`src/rtl/rtc_bus_scheduler.sv`:
```
// Shared RTC register bus sequencer: per-frame snapshot sweep of 11 registers,
// interleaved user-edit writes, per-transaction timeout and frame-locked blink.
module rtc_bus_scheduler #(
  parameter int TIMEOUT      = 255,
  parameter int BLINK_FRAMES = 30
) (
  input  logic       clk,
  input  logic       reset,
  input  logic       vblank_start,
  input  logic       write_req,
  input  logic [7:0] write_addr,
  input  logic [7:0] write_data,
  output logic       write_done,
  output logic       bus_req,
  output logic       bus_we,
  output logic [7:0] bus_addr,
  output logic [7:0] bus_wdata,
  input  logic [7:0] bus_rdata,
  input  logic       bus_ack,
  output logic       snap_we,
  output logic [3:0] snap_idx,
  output logic [7:0] snap_data,
  output logic       frame_done,
  output logic       blink,
  output logic       timeout_err,
  output logic       overrun_err
);

  localparam int TW = $clog2(TIMEOUT + 1);
  localparam int FW = $clog2(BLINK_FRAMES + 1);

  typedef enum logic [2:0] {IDLE, ARB, RD_REQ, RD_CAP, WR_REQ, WR_DONE, FIN} state_t;

  state_t          state;
  logic [3:0]      idx;
  logic            sweep;
  logic [TW-1:0]   tcnt;
  logic [FW-1:0]   fcnt;

  // Snapshot slot to RTC address: clock/calendar block then timer block.
  function automatic logic [7:0] rd_addr(input logic [3:0] i);
    if (i < 4'd8) return 8'h21 + {4'd0, i};
    else          return 8'h41 + {4'd0, i} - 8'd8;
  endfunction

  always_ff @(posedge clk or posedge reset) begin
    if (reset) begin
      state       <= IDLE;
      idx         <= '0;
      sweep       <= 1'b0;
      tcnt        <= '0;
      fcnt        <= '0;
      write_done  <= 1'b0;
      bus_req     <= 1'b0;
      bus_we      <= 1'b0;
      bus_addr    <= '0;
      bus_wdata   <= '0;
      snap_we     <= 1'b0;
      snap_idx    <= '0;
      snap_data   <= '0;
      frame_done  <= 1'b0;
      blink       <= 1'b0;
      timeout_err <= 1'b0;
      overrun_err <= 1'b0;
    end else begin
      snap_we    <= 1'b0;
      write_done <= 1'b0;
      frame_done <= 1'b0;
      // A new frame arriving mid-sweep is only reported; the sweep carries on.
      if (vblank_start && sweep) overrun_err <= 1'b1;

      case (state)
        IDLE: begin
          if (vblank_start) begin
            state <= ARB;
            idx   <= '0;
            sweep <= 1'b1;
          end else if (write_req) begin
            state     <= WR_REQ;
            sweep     <= 1'b0;
            bus_req   <= 1'b1;
            bus_we    <= 1'b1;
            bus_addr  <= write_addr;
            bus_wdata <= write_data;
            tcnt      <= '0;
          end
        end
        ARB: begin
          if (write_req) begin
            state     <= WR_REQ;
            bus_req   <= 1'b1;
            bus_we    <= 1'b1;
            bus_addr  <= write_addr;
            bus_wdata <= write_data;
            tcnt      <= '0;
          end else if (sweep && idx <= 4'd10) begin
            state    <= RD_REQ;
            bus_req  <= 1'b1;
            bus_we   <= 1'b0;
            bus_addr <= rd_addr(idx);
            tcnt     <= '0;
          end else if (sweep) begin
            state <= FIN;
          end else begin
            state <= IDLE;
          end
        end
        RD_REQ: begin
          if (bus_ack) begin
            bus_req   <= 1'b0;
            snap_we   <= 1'b1;
            snap_idx  <= idx;
            snap_data <= bus_rdata;
            state     <= RD_CAP;
          end else if (tcnt == TW'(TIMEOUT - 1)) begin
            // Abandon this slot; its snapshot keeps the previous frame's value.
            bus_req     <= 1'b0;
            timeout_err <= 1'b1;
            idx         <= idx + 4'd1;
            state       <= ARB;
          end else begin
            tcnt <= tcnt + TW'(1);
          end
        end
        RD_CAP: begin
          idx   <= idx + 4'd1;
          state <= ARB;
        end
        WR_REQ: begin
          if (bus_ack) begin
            bus_req    <= 1'b0;
            write_done <= 1'b1;
            state      <= WR_DONE;
          end else if (tcnt == TW'(TIMEOUT - 1)) begin
            bus_req     <= 1'b0;
            timeout_err <= 1'b1;
            write_done  <= 1'b1;
            state       <= WR_DONE;
          end else begin
            tcnt <= tcnt + TW'(1);
          end
        end
        WR_DONE: state <= ARB;
        FIN: begin
          frame_done <= 1'b1;
          sweep      <= 1'b0;
          if (fcnt == FW'(BLINK_FRAMES - 1)) begin
            fcnt  <= '0;
            blink <= ~blink;
          end else begin
            fcnt <= fcnt + FW'(1);
          end
          state <= ARB;
        end
        default: state <= IDLE;
      endcase
    end
  end

endmodule

```
`config.mk`:
```
export PLATFORM = asap7
export DESIGN_NAME = rtc_bus_scheduler
export DESIGN_NICKNAME = d
export VERILOG_FILES = /design/src/rtl/rtc_bus_scheduler.sv
export SDC_FILE = /design/constraint.sdc
export NUM_CORES = 1
export LEC_CHECK = 0
export BUFFER_PORTS_ARGS = -buffer_cell BUFx2_ASAP7_75t_R
export CAP_MARGIN = 20
export CORE_AREA = 1 1 11.2 11.4
export CORNER = WC
export DETAILED_ROUTE_END_ITERATION = 16
export DIE_AREA = 0 0 12.2 12.4
export GPL_TIMING_DRIVEN = 0
export PLACE_DENSITY_LB_ADDON = 0.25
export SYNTH_ARGS = -nofsm -noshare
export SYNTH_HDL_FRONTEND = slang
export SYNTH_SLANG_ARGS = --single-unit
```
`constraint.sdc`:
```
# times in ps, capacitances in fF
create_clock -name clk -period 470 [get_ports clk]
set_input_delay 0 -clock clk [delete_from_list [all_inputs] [get_ports clk]]
set_output_delay 0 -clock clk [all_outputs]
set_load 0.5 [all_outputs]
```
## After elaboration in Yosys (flattened, before gate mapping)

Cells that the tools add are included.

| storage, ports and cells | value |
|---|---|
| register bits | 57 |
| bits in latches | 0 |
| RAM bits | 0 |
| memory bits (read-only) | 0 |
| output and inout port bits | 36 |
| logic and storage cells | 116 |
| memories kept | 0 |

| operators by class | value |
|---|---|
| add/sub/neg operators | 6 |
| multipliers | 0 |
| divide/modulo/power cells | 0 |
| order comparisons | 2 |
| equality and inequality tests | 20 |
| shift-type cells | 0 |
| mux-type cells | 50 |
| bitwise operators | 2 |
| reduce and logical (&&, ||, !) cells | 19 |

Operators with widths:

| cell | count |
|---|---|
| two-way mux 8 bit | 13 |
| one-hot mux 8 bit (2 select lines) | 2 |
| two-way mux 3 bit | 9 |
| one-hot mux 8 bit (3 select lines) | 1 |
| two-way mux 1 bit | 16 |
| one-hot mux 3 bit (5 select lines) | 1 |
| inequality test 2 bit (second input constant) | 7 |
| two-way mux 4 bit | 3 |
| inequality test 3 bit (second input constant) | 4 |
| one-hot mux 4 bit (3 select lines) | 1 |
| equality test 3 bit (second input constant) | 3 |
| adder 7 x 4 -> 8 bit (first input constant) | 1 |
| adder 8 x 1 -> 8 bit (second input constant) | 1 |
| equality test 8 bit (second input constant) | 1 |
| AND reduction 2 bit | 4 |
| AND reduction 4 bit | 2 |
| subtractor 8 x 4 -> 8 bit (second input constant) | 1 |
| adder 6 x 4 -> 7 bit (first input constant) | 1 |
| equality test 3 x 2 -> 1 bit (second input constant) | 2 |
| AND reduction 3 bit | 2 |
| AND reduction 6 bit | 1 |
| nonzero test 3 bit | 2 |
| adder 5 x 1 -> 5 bit (second input constant) | 1 |
| equality test 5 bit (second input constant) | 1 |
| 15 further kinds | 19 |

## Longest topological paths before layout

Gate-level depths: netlist (run 1).

| logic depth | value |
|---|---|
| depth after elaboration | 6 |
| mapped depth | 8 |
| gate-level depth less buffers | 6 |

## Worst setup path before layout (run 1)

Ideal clock, no wire load.

| timing path | value |
|---|---|
| path type | register to register |
| start | reg state[2] |
| end | reg blink |
| setup time | 34.1 ps |
| data arrival time | 390.8 ps |
| required time | 435.9 ps |
| path slack | 45.1 ps |
| stages on the path, launching flop included | 6 |
| buffers on the path | 1 |
| clock period less this slack | 424.9 ps |
| cell sequence | DFFASRHQNx1 BUFx2 OR4x1 OR2x2 OR3x1 XNOR2x2 |

| between the ends | value |
|---|---|
| word-level cells in the longest chain between the ends | 2 |

RTL lines:

| element | RTL line | RTL |
|---|---|---|
| start, declared | 34 | `state_t state;` |
| start signal, assigned | 48 | `state <= IDLE;` |
| start signal, assigned | 75 | `state <= ARB;` |
| start signal, assigned | 79 | `state <= WR_REQ;` |
| equality test 3 bit | 72 | `case (state)` |
| AND reduction 2 bit (no source line) | - |  |
| end signal, assigned | 149 | `blink <= ~blink;` |
| end, declared | 24 | `output logic blink,` |

No other way between the ends.
A chain may end at the register's enable or synchronous reset.

## Worst setup path after layout (run 1)

| timing path | value |
|---|---|
| start | reg state[1] |
| end | reg tcnt[5] |

| between the ends | value |
|---|---|
| word-level cells in the longest chain between the ends | 4 |
| elaborated cells on any way between the ends | 13 |
| classes of those cells | eq/ne: 8; mux: 1; reduce/logical: 4 |

RTL lines:

| element | RTL line | RTL |
|---|---|---|
| equality test 3 bit or equality test 3 x 2 -> 1 bit (tied branches) | 72 |  |
| OR reduction 2 bit (no source line) | - |  |
| inequality test 2 bit (no source line) or nonzero test 3 bit (tied branches) | - |  |
| AND reduction 6 bit (no source line) | - |  |
| end signal, assigned | 122 | `tcnt <= tcnt + TW'(1);` |
| end signal, assigned | 140 | `tcnt <= tcnt + TW'(1);` |
| end, declared | 37 | `logic [TW-1:0] tcnt;` |

Parallel ways exist; a longest one is shown, timed or not.

==> results of run 1 <==
==> power by group through the flow <==
stage / Clock, uW / Sequential, uW / Combinational [uW]
global placement: 0 / 196 / 258
floorplan: 0 / 193 / 202
detailed placement: 0 / 197 / 261
global route: 96.1 / 194 / 310
CTS: 92.0 / 193 / 279
finish: 90.3 / 191 / 293
==> cells in the mapped netlist (all sizes together) <==
master,number
AND2,6
XNOR2,3
OR4,3
NOR2,9
AO221,3
OAI21,7
INV,56
AOI21,8
OR5,3
OR3,12
AND3,10
OR2,17
DFFASRHQN,57
TIEHI,1
NOR3,2
AO21,25
XOR2,1
AND4,6
BUF,16
AOI22,2
AO211,1
AND5,2
NAND2,28
OA211,3
OA21,39
==> registers in the layout, indices dropped and copies added (netlist names) <==
register     flops
frame_done       1
sweep            1
snap_idx         4
write_done       1
tcnt             8
timeout_err      1
bus_we           1
bus_addr         8
bus_wdata        8
state            3
snap_we          1
fcnt             5
blink            1
snap_data        8
bus_req          1
idx              4
overrun_err      1
==> metrics by stage <==
stage	hold WS [ps]	instance area [um^2]	util (%)	power (uW)
after floorplan	8.367	47.20	-	395.6
after global placement	37.33	54.08	51.92	454.1
after detailed placement	31.03	54.63	52.45	457.8
after CTS	0.8590	61.24	58.79	563.7
after global routing	0.3600	62.55	60.05	600.2
final	9.079	62.55	60.05	574.9
==> worst max path at each step <==
| stage | start | endpoint | slack (ps) | cells after the start |
|---|---|---|---|---|
| finish | state[1]$_DFFE_PP0P_ | tcnt[5]$_DFFE_PP0P_ | 14 | 6 |
| global route | state[1]$_DFFE_PP0P_ | tcnt[5]$_DFFE_PP0P_ | -0.5 | 6 |
| global placement | state[2]$_DFFE_PP0P_ | tcnt[4]$_DFFE_PP0P_ | 9 | 5 |
| floorplan | state[2]$_DFFE_PP0P_ | blink$_DFFE_PP0P_ | 45 | 5 |
| detailed placement | state[2]$_DFFE_PP0P_ | tcnt[4]$_DFFE_PP0P_ | 12 | 5 |
| CTS | state[2]$_DFFE_PP0P_ | bus_addr[4]$_DFFE_PP0P_ | 5 | 7 |
==> routing by layer <==
| layer | vias up | wire, um |
|---|---|---|
| M1 | 1416 | - |
| M2 | 1918 | 340 |
| M3 | 193 | 461 |
| M7 | - | 0 |
| M4 | 47 | 80 |
| M5 | 0 | 40 |
| M6 | 0 | 0 |
==> repair_timing <==
| action | in CTS | in global routing |
|---|---|---|
| endpoints found under the hold margin | 92 | 10 |
| gates resized for setup | 0 | 5 |
| setup endpoints to repair | 0 | 27 |
| setup buffers | 0 | 6 |
| hold buffers | 66 | 8 |
==> worst reg2reg max path, stage delays in order (launching register included) <==
cell and delay [ps]:
DFFASRHQNx1 128, BUFx3 47, XOR2x2 55, NAND2x2 23, AO221x2 70, OR5x1 77, AOI22x1 25
==> cell type report <==
| cell class | instances | area, um^2 |
|---|---|---|
| flip-flops and latches | 57 | 21.61 |
| inverters | 56 | 2.522 |
| clock buffers | 14 | 1.618 |
| tie cells | 57 | 2.493 |
| multi-input cells | 190 | 19.29 |
| well taps | 76 | 2.216 |
| clock inverters | 2 | 0.1750 |
| repair buffers | 146 | 11.11 |
| fillers | 527 | 41.61 |
| plain buffers | 16 | 1.516 |
==> cells by family after synthesis <==
kind of cell | count (synthesis) | share of synthesized area, %
XOR/XNOR | 4 | 1.466
AND/OR/NAND/NOR | 98 | 20.63
flip-flops | 57 | 48.29
buffers and inverters | 72 | 8.830
other | 1 | 0.09775
AO/OA/AOI/OAI | 88 | 20.69
==> flow_summary.json, run 1 <==
{
  "place_inst": 518,
  "wirelength_um": 922,
  "fin_cells": 614,
  "pwr-share-clk_pct": 15.7,
  "core_um2": 104.2,
  "grt_pass1_vias": 3558,
  "drt_pass1_iterations": 4,
  "vias": 3574,
  "io_pins": 65,
  "ctsLongestPathBuffers": 2,
  "yosysTopAreaCell": "DFFASRHQNx1",
  "endpoint_kind": "flop",
  "die_w_um": 12.20,
  "cts_buffers": 9,
  "finalCritPeriodShare_pct": 96.99,
  "std_cell_rows": 38,
  "dieHeight_um": 12.40,
  "drcViolationCount": 0,
  "drv_slew": 0,
  "critPathBufInv": 1,
  "wire_per_inst_um": 1.502,
  "cpLargestDelayFamily": "flip-flops",
  "crit_path_start_kind": "flop",
  "ys_types": 33,
  "r2r_end": "tcnt[5]$_DFFE_PP0P_",
  "grt.busiest_layer": "M2",
  "drv_cap": 0,
  "outcome": "finished, final reports clean",
  "postRouteAntennaNets": 0,
  "switching_power_uw": 203.9,
  "grt_util_m4_pct": 2.763,
  "hold_viol": 0,
  "hp-class": "input pin to flop",
  "ys_seq_area_share_pct": 48.29,
  "syn_inst": 320,
  "ir_worst_vdd_mv": 3.598,
  "timing.rr.start": "state[1]$_DFFE_PP0P_",
  "die_area_um2": 151.3,
  "drt-initial-drc-count": 84,
  "relSlewSlack_pct": 66.18,
  "critical_path_class": "flop to flop",
  "power_frac_seq_pct": 33.3,
  "syn_avg_cell_area_um2": 0.1398,
  "yosys_warnings": 1,
  "layout_commonest_cell": "BUFx2",
  "hp-start": "write_req",
  "insertion_delay_ps": 93,
  "dpl_worst_slack_ps": 11.54,
  "most-common-layout-cells": "BUFx2 (159), DFFASRHQNx1 (57), TIEHIx1 (57), INVx1 (53), OA21x2 (39)",
  "synth-seq-cells": 57,
  "setup_slack_ps": 14.15,
  "slowest_delay_ps": 128,
  "fmax_mhz": 2194,
  "start_util_pct": 42.96,
  "syn_area_um2": 44.75,
  "io_buffers": 64,
  "whs_endpoint": "state[1]$_DFFE_PP0P_",
  "intPower_uw": 370.4,
  "grt_util_all_layers_pct": 7.842,
  "rrSetupSlack_ps": 14,
  "grt.overflow.total": 0,
  "cts_root_buf": "BUFx2",
  "required_ps": 531,
  "ys_top_cells_by_area": "DFFASRHQNx1 (48%), OA21x2 (8.9%), INVx1 (5.3%)",
  "whs_path_depth": 4,
  "grt_use_m3_pct": 15.82,
  "p_sw_share_pct": 35.46,
  "slowest_stage": "DFFASRHQNx1",
  "period_minus_slack_ps": 455.8,
  "dpl.hpwl_um": 628,
  "reg2reg_depth": 6,
  "place_congestion": 0.5416,
  "power-per-cell-area_mw_per_mm2": 9192,
  "fin_skew_ps": 9.172,
  "diodes": 0,
  "cts_max_level": 3,
  "crit_fanout": 5,
  "clk_pin_slew_ps": 44,
  "grt_pass1_wl_um": 1552,
  "grtUsagem2_pct": 17.04,
  "worstMarginPinSlew_ps": 108.2,
  "layout-drive-gt1-share_pct": 47.96,
  "critPathArrivalTime_ps": 517,
  "cts_tree": "built",
  "drt-vias-per-instance": 5.821,
  "syn2layout_area_growth_pct": 39.79,
  "grt_start_max_net_pins": 23,
  "pwr-share-comb_pct": 51.0,
  "synth_top_area_share_pct": 48.29,
  "fin_setup_tns_ps": 0,
  "clock_sinks": 57,
  "final_nets": 562,
  "crit_chain": "BUFx3 > XOR2x2 > NAND2x2 > AO221x2 > OR5x1 > AOI22x1",
  "leakage_uw": 0.6293,
  "setup_viol": 0
}
(Power assumes the default switching activity.)
==> run 2, diff against run 1 <==
GPL_TIMING_DRIVEN = not set   (was 0)
clock period = 385 ps   (was 470 ps; I/O delays follow)
==> run 2 against run 1 <==
The run now ends with setup timing unresolved. Die area did not move. Clock skew fell by 0.35 ps. Largest cell class unchanged. Combinational power rose by 39%. Utilization rose by 4.1 points. Clock-buffer cell count fell by 1. Final cell count rose by 7.2%. Global-route usage rose by 0.51 points. Critical path depth fell by 1. First-iteration DRC count rose by 14%. Register-to-register slack got worse by 38 ps.
==> flow_summary.json, run 2 (synthesis gave the netlist of run 1 again) <==
{
  "hold_ws_ps": 4.714,
  "drt_pass1_iterations": 4,
  "intPower_uw": 483.4,
  "required_ps": 450,
  "design_area_um2": 66.82,
  "diodes": 0,
  "die_area_um2": 151.3,
  "whs_path_depth": 4,
  "grt_util_all_layers_pct": 8.350,
  "crit_fanout": 6,
  "placed_area_um2": 56.88,
  "rrSetupSlack_ps": -24,
  "hp-start": "write_req",
  "m2_length_um": 344,
  "place_congestion": 0.5139,
  "p_sw_share_pct": 35.81,
  "io_pins": 65,
  "pwr-share-comb_pct": 54.1,
  "ctsLongestPathBuffers": 2,
  "drcViolationCount": 0,
  "most-common-layout-cells": "BUFx2 (186), DFFASRHQNx1 (57), TIEHIx1 (57), INVx1 (53), OA21x2 (39)",
  "die_w_um": 12.20,
  "reg2reg_depth": 5,
  "m3WireLength_um": 515,
  "clock_sinks": 57,
  "std_cell_rows": 38,
  "grt_start_max_net_pins": 31,
  "whs_endpoint": "state[1]$_DFFE_PP0P_",
  "outcome": "finished, violations left",
  "drt-initial-drc-count": 96,
  "r2r_end": "blink$_DFFE_PP0P_",
  "rsz0062_at_grt": "true",
  "leakage_uw": 0.7125,
  "fmax_mhz": 2444,
  "critPathArrivalTime_ps": 474,
  "worstMarginPinSlew_ps": 201.0,
  "dpl.hpwl_um": 657.7,
  "finalCritPeriodShare_pct": 106.3,
  "endpoint_kind": "flop",
  "relSlewSlack_pct": 37.17,
  "grt.overflow.total": 0,
  "hold_viol": 0,
  "cts_root_buf": "BUFx2",
  "crit_path_start_kind": "flop",
  "power_frac_seq_pct": 31.9,
  "dieHeight_um": 12.40,
  "layout-drive-gt1-share_pct": 55.15,
  "cts_max_level": 3,
  "cts_tree": "built",
  "postRouteAntennaNets": 0,
  "timing.rr.start": "state[2]$_DFFE_PP0P_",
  "wirelength_um": 979,
  "hp-class": "input pin to flop",
  "drt-vias-per-instance": 5.760,
  "switching_power_uw": 270.1,
  "cts_buffers": 9,
  "syn2layout_area_growth_pct": 49.33,
  "layout_commonest_cell": "BUFx2",
  "wire_per_inst_um": 1.488,
  "insertion_delay_ps": 95,
  "critical_path_class": "flop to flop",
  "core_um2": 104.2,
  "start_util_pct": 42.96,
  "clk_pin_slew_ps": 48,
  "period_minus_slack_ps": 409.2,
  "setup_slack_ps": -24.23,
  "vias": 3790,
  "violations": "setup timing",
  "pwr-share-clk_pct": 13.9,
  "fin_skew_ps": 8.826,
  "ir_worst_vdd_mv": 4.085,
  "drv_slew": 0,
  "setup_viol": 41,
  "wl_m4_um": 72,
  "grt_pass1_wl_um": 1625,
  "drv_cap": 0,
  "io_buffers": 64,
  "grt_pass1_vias": 3707,
  "final_nets": 606,
  "power-per-cell-area_mw_per_mm2": 11290
}
==> run 2: what timing repair did <==
action | in CTS | in global routing
cloned | 3 | 1
hold buffers | 66 | 8
pin swaps | 19 | 17
setup buffers | 11 | 1
gates resized for setup | 26 | 17
setup endpoints to repair | 41 | 49
endpoints found under the hold margin | 67 | 9
==> run 2: power groups by stage <==
stage,combinational (uW),clock [uW],sequential (uW)
after floorplan,250,0,236
after global placement,341,0,239
after detailed placement,344,0,240
after CTS,390,106,238
after global routing,429,111,245
final,408,105,241
==> run 2: routing by layer <==
layer,global-route usage [%],part of all wire (%),vias up
M6,0,0,0
M3,17.71,53,178
M5,3.957,4.8,0
M7,0,0,-
M2,17.11,35,2057
M4,2.158,7.4,51
M1,-,-,1504
==> run 2: final cells by class <==
cell class	count	area (um^2)
inverter	56	2.566
clock buffer	13	1.443
sequential	57	21.61
timing repair buffer	205	15.94
timing repair inverter	1	0.08748
fill	552	37.34
clock inverter	3	0.2187
multi-input combinational	190	20.25
tie	57	2.493
tap	76	2.216
==> run 2: per-stage QoR <==
| stage | TNS [ps] | setup WS [ps] | power [uW] | cells | util, % |
|---|---|---|---|---|---|
| global route | -856.0 | -30.27 | 784.6 | 658 | 64.15 |
| CTS | -385.6 | -22.36 | 735.3 | 648 | 62.82 |
| detailed placement | -282.8 | -19.49 | 584.7 | 552 | 54.61 |
| global placement | -205.2 | -18.08 | 580.7 | 552 | 54.61 |
| floorplan | -483.0 | -35.83 | 485.7 | 376 | - |
| finish | -522.3 | -24.23 | 754.2 | 658 | 64.15 |
==> run 2: worst max path at each step <==
stage | start | to | slack (ps)
after CTS | state[1]$_DFFE_PP0P_ | blink$_DFFE_PP0P_ | -22
after detailed placement | state[2]$_DFFE_PP0P_ | tcnt[5]$_DFFE_PP0P_ | -19
final | state[2]$_DFFE_PP0P_ | blink$_DFFE_PP0P_ | -24
after floorplan | state[2]$_DFFE_PP0P_ | bus_addr[4]$_DFFE_PP0P_ | -36
after global placement | state[2]$_DFFE_PP0P_ | tcnt[5]$_DFFE_PP0P_ | -18
after global routing | state[1]$_DFFE_PP0P_ | blink$_DFFE_PP0P_ | -30
==> run 2: critical path, stage by stage, from the launching register on <==
cell and delay (ps):
DFFASRHQNx1 129, BUFx3 52, OR4x1 59, OR2x2 45, OR3x1 49, XNOR2x2 45
==> run 3, diff against run 2 <==
CORE_AREA = 1 1 10.5 10.7   (was 1 1 11.2 11.4)
CTS_CLUSTER_SIZE = 28   (was not set)
DIE_AREA = 0 0 11.5 11.7   (was 0 0 12.2 12.4)
==> run 3 against run 2 <==
The flow still finishes with violations (setup timing). Maximum frequency is 1.4% lower. Non-clock buffer count is 1 higher. Final cell count is 0.76% lower. Sequential share of layout area is 0.23 points higher. Hold slack better by 0.48 ps. Die area is 11% lower. Register-to-register slack worse by 6 ps. Global-route usage is 0.71 points higher. Power is 1.2% lower. Setup slack worse by 6.0 ps. Critical path type unchanged. Clock power hardly changed.
==> flow_summary.json, run 3 (synthesis gave the netlist of run 1 again) <==
{
  "drt-vias-per-instance": 5.890,
  "finalCritPeriodShare_pct": 107.8,
  "syn2layout_area_growth_pct": 48.29,
  "relSlewSlack_pct": 17.42,
  "setup_slack_ps": -30.19,
  "place_congestion": 0.5236,
  "grt_start_max_net_pins": 58,
  "layout_commonest_cell": "BUFx2",
  "std_cell_rows": 35,
  "crit_fanout": 8,
  "core_um2": 89.30,
  "vias": 3846,
  "period_minus_slack_ps": 415.2,
  "dpl_worst_slack_ps": -19.99,
  "drt-initial-drc-count": 89,
  "wirelength_um": 990,
  "grt_pass1_vias": 3658,
  "io_buffers": 64,
  "slowest_stage": "DFFASRHQNx1",
  "dpl.hpwl_um": 635.3,
  "leakage_uw": 0.7116,
  "grt_util_all_layers_pct": 9.065,
  "outcome": "finished, violations left",
  "critPathArrivalTime_ps": 480,
  "io_pins": 65,
  "hold_viol": 0,
  "die_area_um2": 134.6,
  "start_util_pct": 50.11,
  "setup_viol": 26,
  "critical_path_class": "flop to flop",
  "drcViolationCount": 0,
  "drv_slew": 0,
  "worstMarginPinSlew_ps": 264.2,
  "path_common_cell": "BUFx3",
  "placed_area_um2": 56.76,
  "cts_max_level": 3,
  "design_area_um2": 66.35,
  "fin_skew_ps": 10.25,
  "ctsLongestPathBuffers": 2,
  "power-per-cell-area_mw_per_mm2": 11230,
  "rsz0062_at_grt": "true",
  "postRouteAntennaNets": 0,
  "insertion_delay_ps": 96,
  "drt_pass1_iterations": 4,
  "whs_path_depth": 5,
  "cts_buffers": 9,
  "die_w_um": 11.50,
  "path_depth": 8,
  "critPathBufInv": 3,
  "violations": "setup timing",
  "most-common-layout-cells": "BUFx2 (184), DFFASRHQNx1 (57), TIEHIx1 (57), INVx1 (53), OA21x2 (39)",
  "cts_tree": "built",
  "crit_chain": "BUFx3 > AND4x2 > OR2x2 > BUFx3 > AO21x1 > BUFx6f > NAND2x2 > OA21x2",
  "clk_pin_slew_ps": 47,
  "clock_sinks": 57,
  "cpLargestDelayFamily": "buffers and inverters",
  "crit_path_start_kind": "flop",
  "drv_cap": 0,
  "layout-drive-gt1-share_pct": 54.03,
  "fin_cells": 653,
  "fmax_mhz": 2409,
  "grt_pass1_wl_um": 1611,
  "slowest_delay_ps": 108,
  "final_nets": 607,
  "ir_worst_vdd_mv": 3.913,
  "required_ps": 450,
  "wire_per_inst_um": 1.516,
  "dieHeight_um": 11.70,
  "hp-class": "input pin to flop",
  "place_inst": 548,
  "cts_root_buf": "BUFx2",
  "diodes": 0,
  "grt.overflow.total": 0,
  "endpoint_kind": "flop",
  "reg2reg_depth": 8,
  "fin_setup_tns_ps": -463.2
}
run 3: cell count changes in the layout (fill, tap and decap cells not counted), sizes merged:
cell,before,now
BUF,218,219
run 3: metrics by stage:
step / hold WS, ps / utilization, % / power, uW
final: 5.191 / 74.30 / 745.4
after global routing: 0.4036 / 74.30 / 774.6
after CTS: 0.3438 / 72.29 / 719.5
after detailed placement: 37.30 / 63.56 / 583.5
after global placement: 35.94 / 63.56 / 579.2
after floorplan: 8.367 / - / 485.7
run 3: what timing repair did:
item                                    in CTS  in global routing
cloned                                       1                  2
resized for setup                           16                 23
endpoints found under the setup margin      38                 49
hold endpoints to repair                    92                  6
hold buffers                                64                  6
pin swaps                                   23                 17
setup buffers                               10                  6
run 3: path summary, 6_finish.rpt:
path	slack, ps	start	to
min	5	bus_ack	tcnt[7]$_DFFE_PP0P_
max in group asynchronous	296	reset	idx[2]$_DFFE_PP0P_
max reg2reg	-30	state[1]$_DFFE_PP0P_	bus_addr[2]$_DFFE_PP0P_
min reg2reg	83	timeout_err$_DFFE_PP0P_	timeout_err$_DFFE_PP0P_
min in group asynchronous	10	reset	bus_addr[7]$_DFFE_PP0P_
max	-30	state[1]$_DFFE_PP0P_	bus_addr[2]$_DFFE_PP0P_
run 3: per-layer routing:
metal  global-route usage, %  vias up  wire length, um
M1                         -     1503                -
M2                     19.29     2056              347
M3                     18.71      234              500
M4                     2.557       50               82
M5                     3.995        3               56
M6                         0        0                3
M7                         0        -                0
run 3: area by class of cell:
type                    instances  area (um^2)
fillers                       437        22.95
flip-flops and latches         57        21.61
multi-input cells             190        19.97
repair buffers                206        15.94
inverters                      56        2.581
tie cells                      57        2.493
well taps                      70        2.041
clock buffers                  13        1.414
clock inverters                 3       0.2333
repair inverters                1      0.07290
run 3: worst reg2reg max path, stage by stage, from the launching register on:
cell         delay (ps)
DFFASRHQNx1         108
BUFx3                41
AND4x2               29
OR2x2                38
BUFx3                28
AO21x1               43
BUFx6f               45
NAND2x2              20
OA21x2               34
run 3: power by group:
group | internal [uW] | switching (uW)
Sequential | 202 | 36.7
Combinational | 225 | 177
Clock | 51.6 | 51.9
Total | 479 | 266
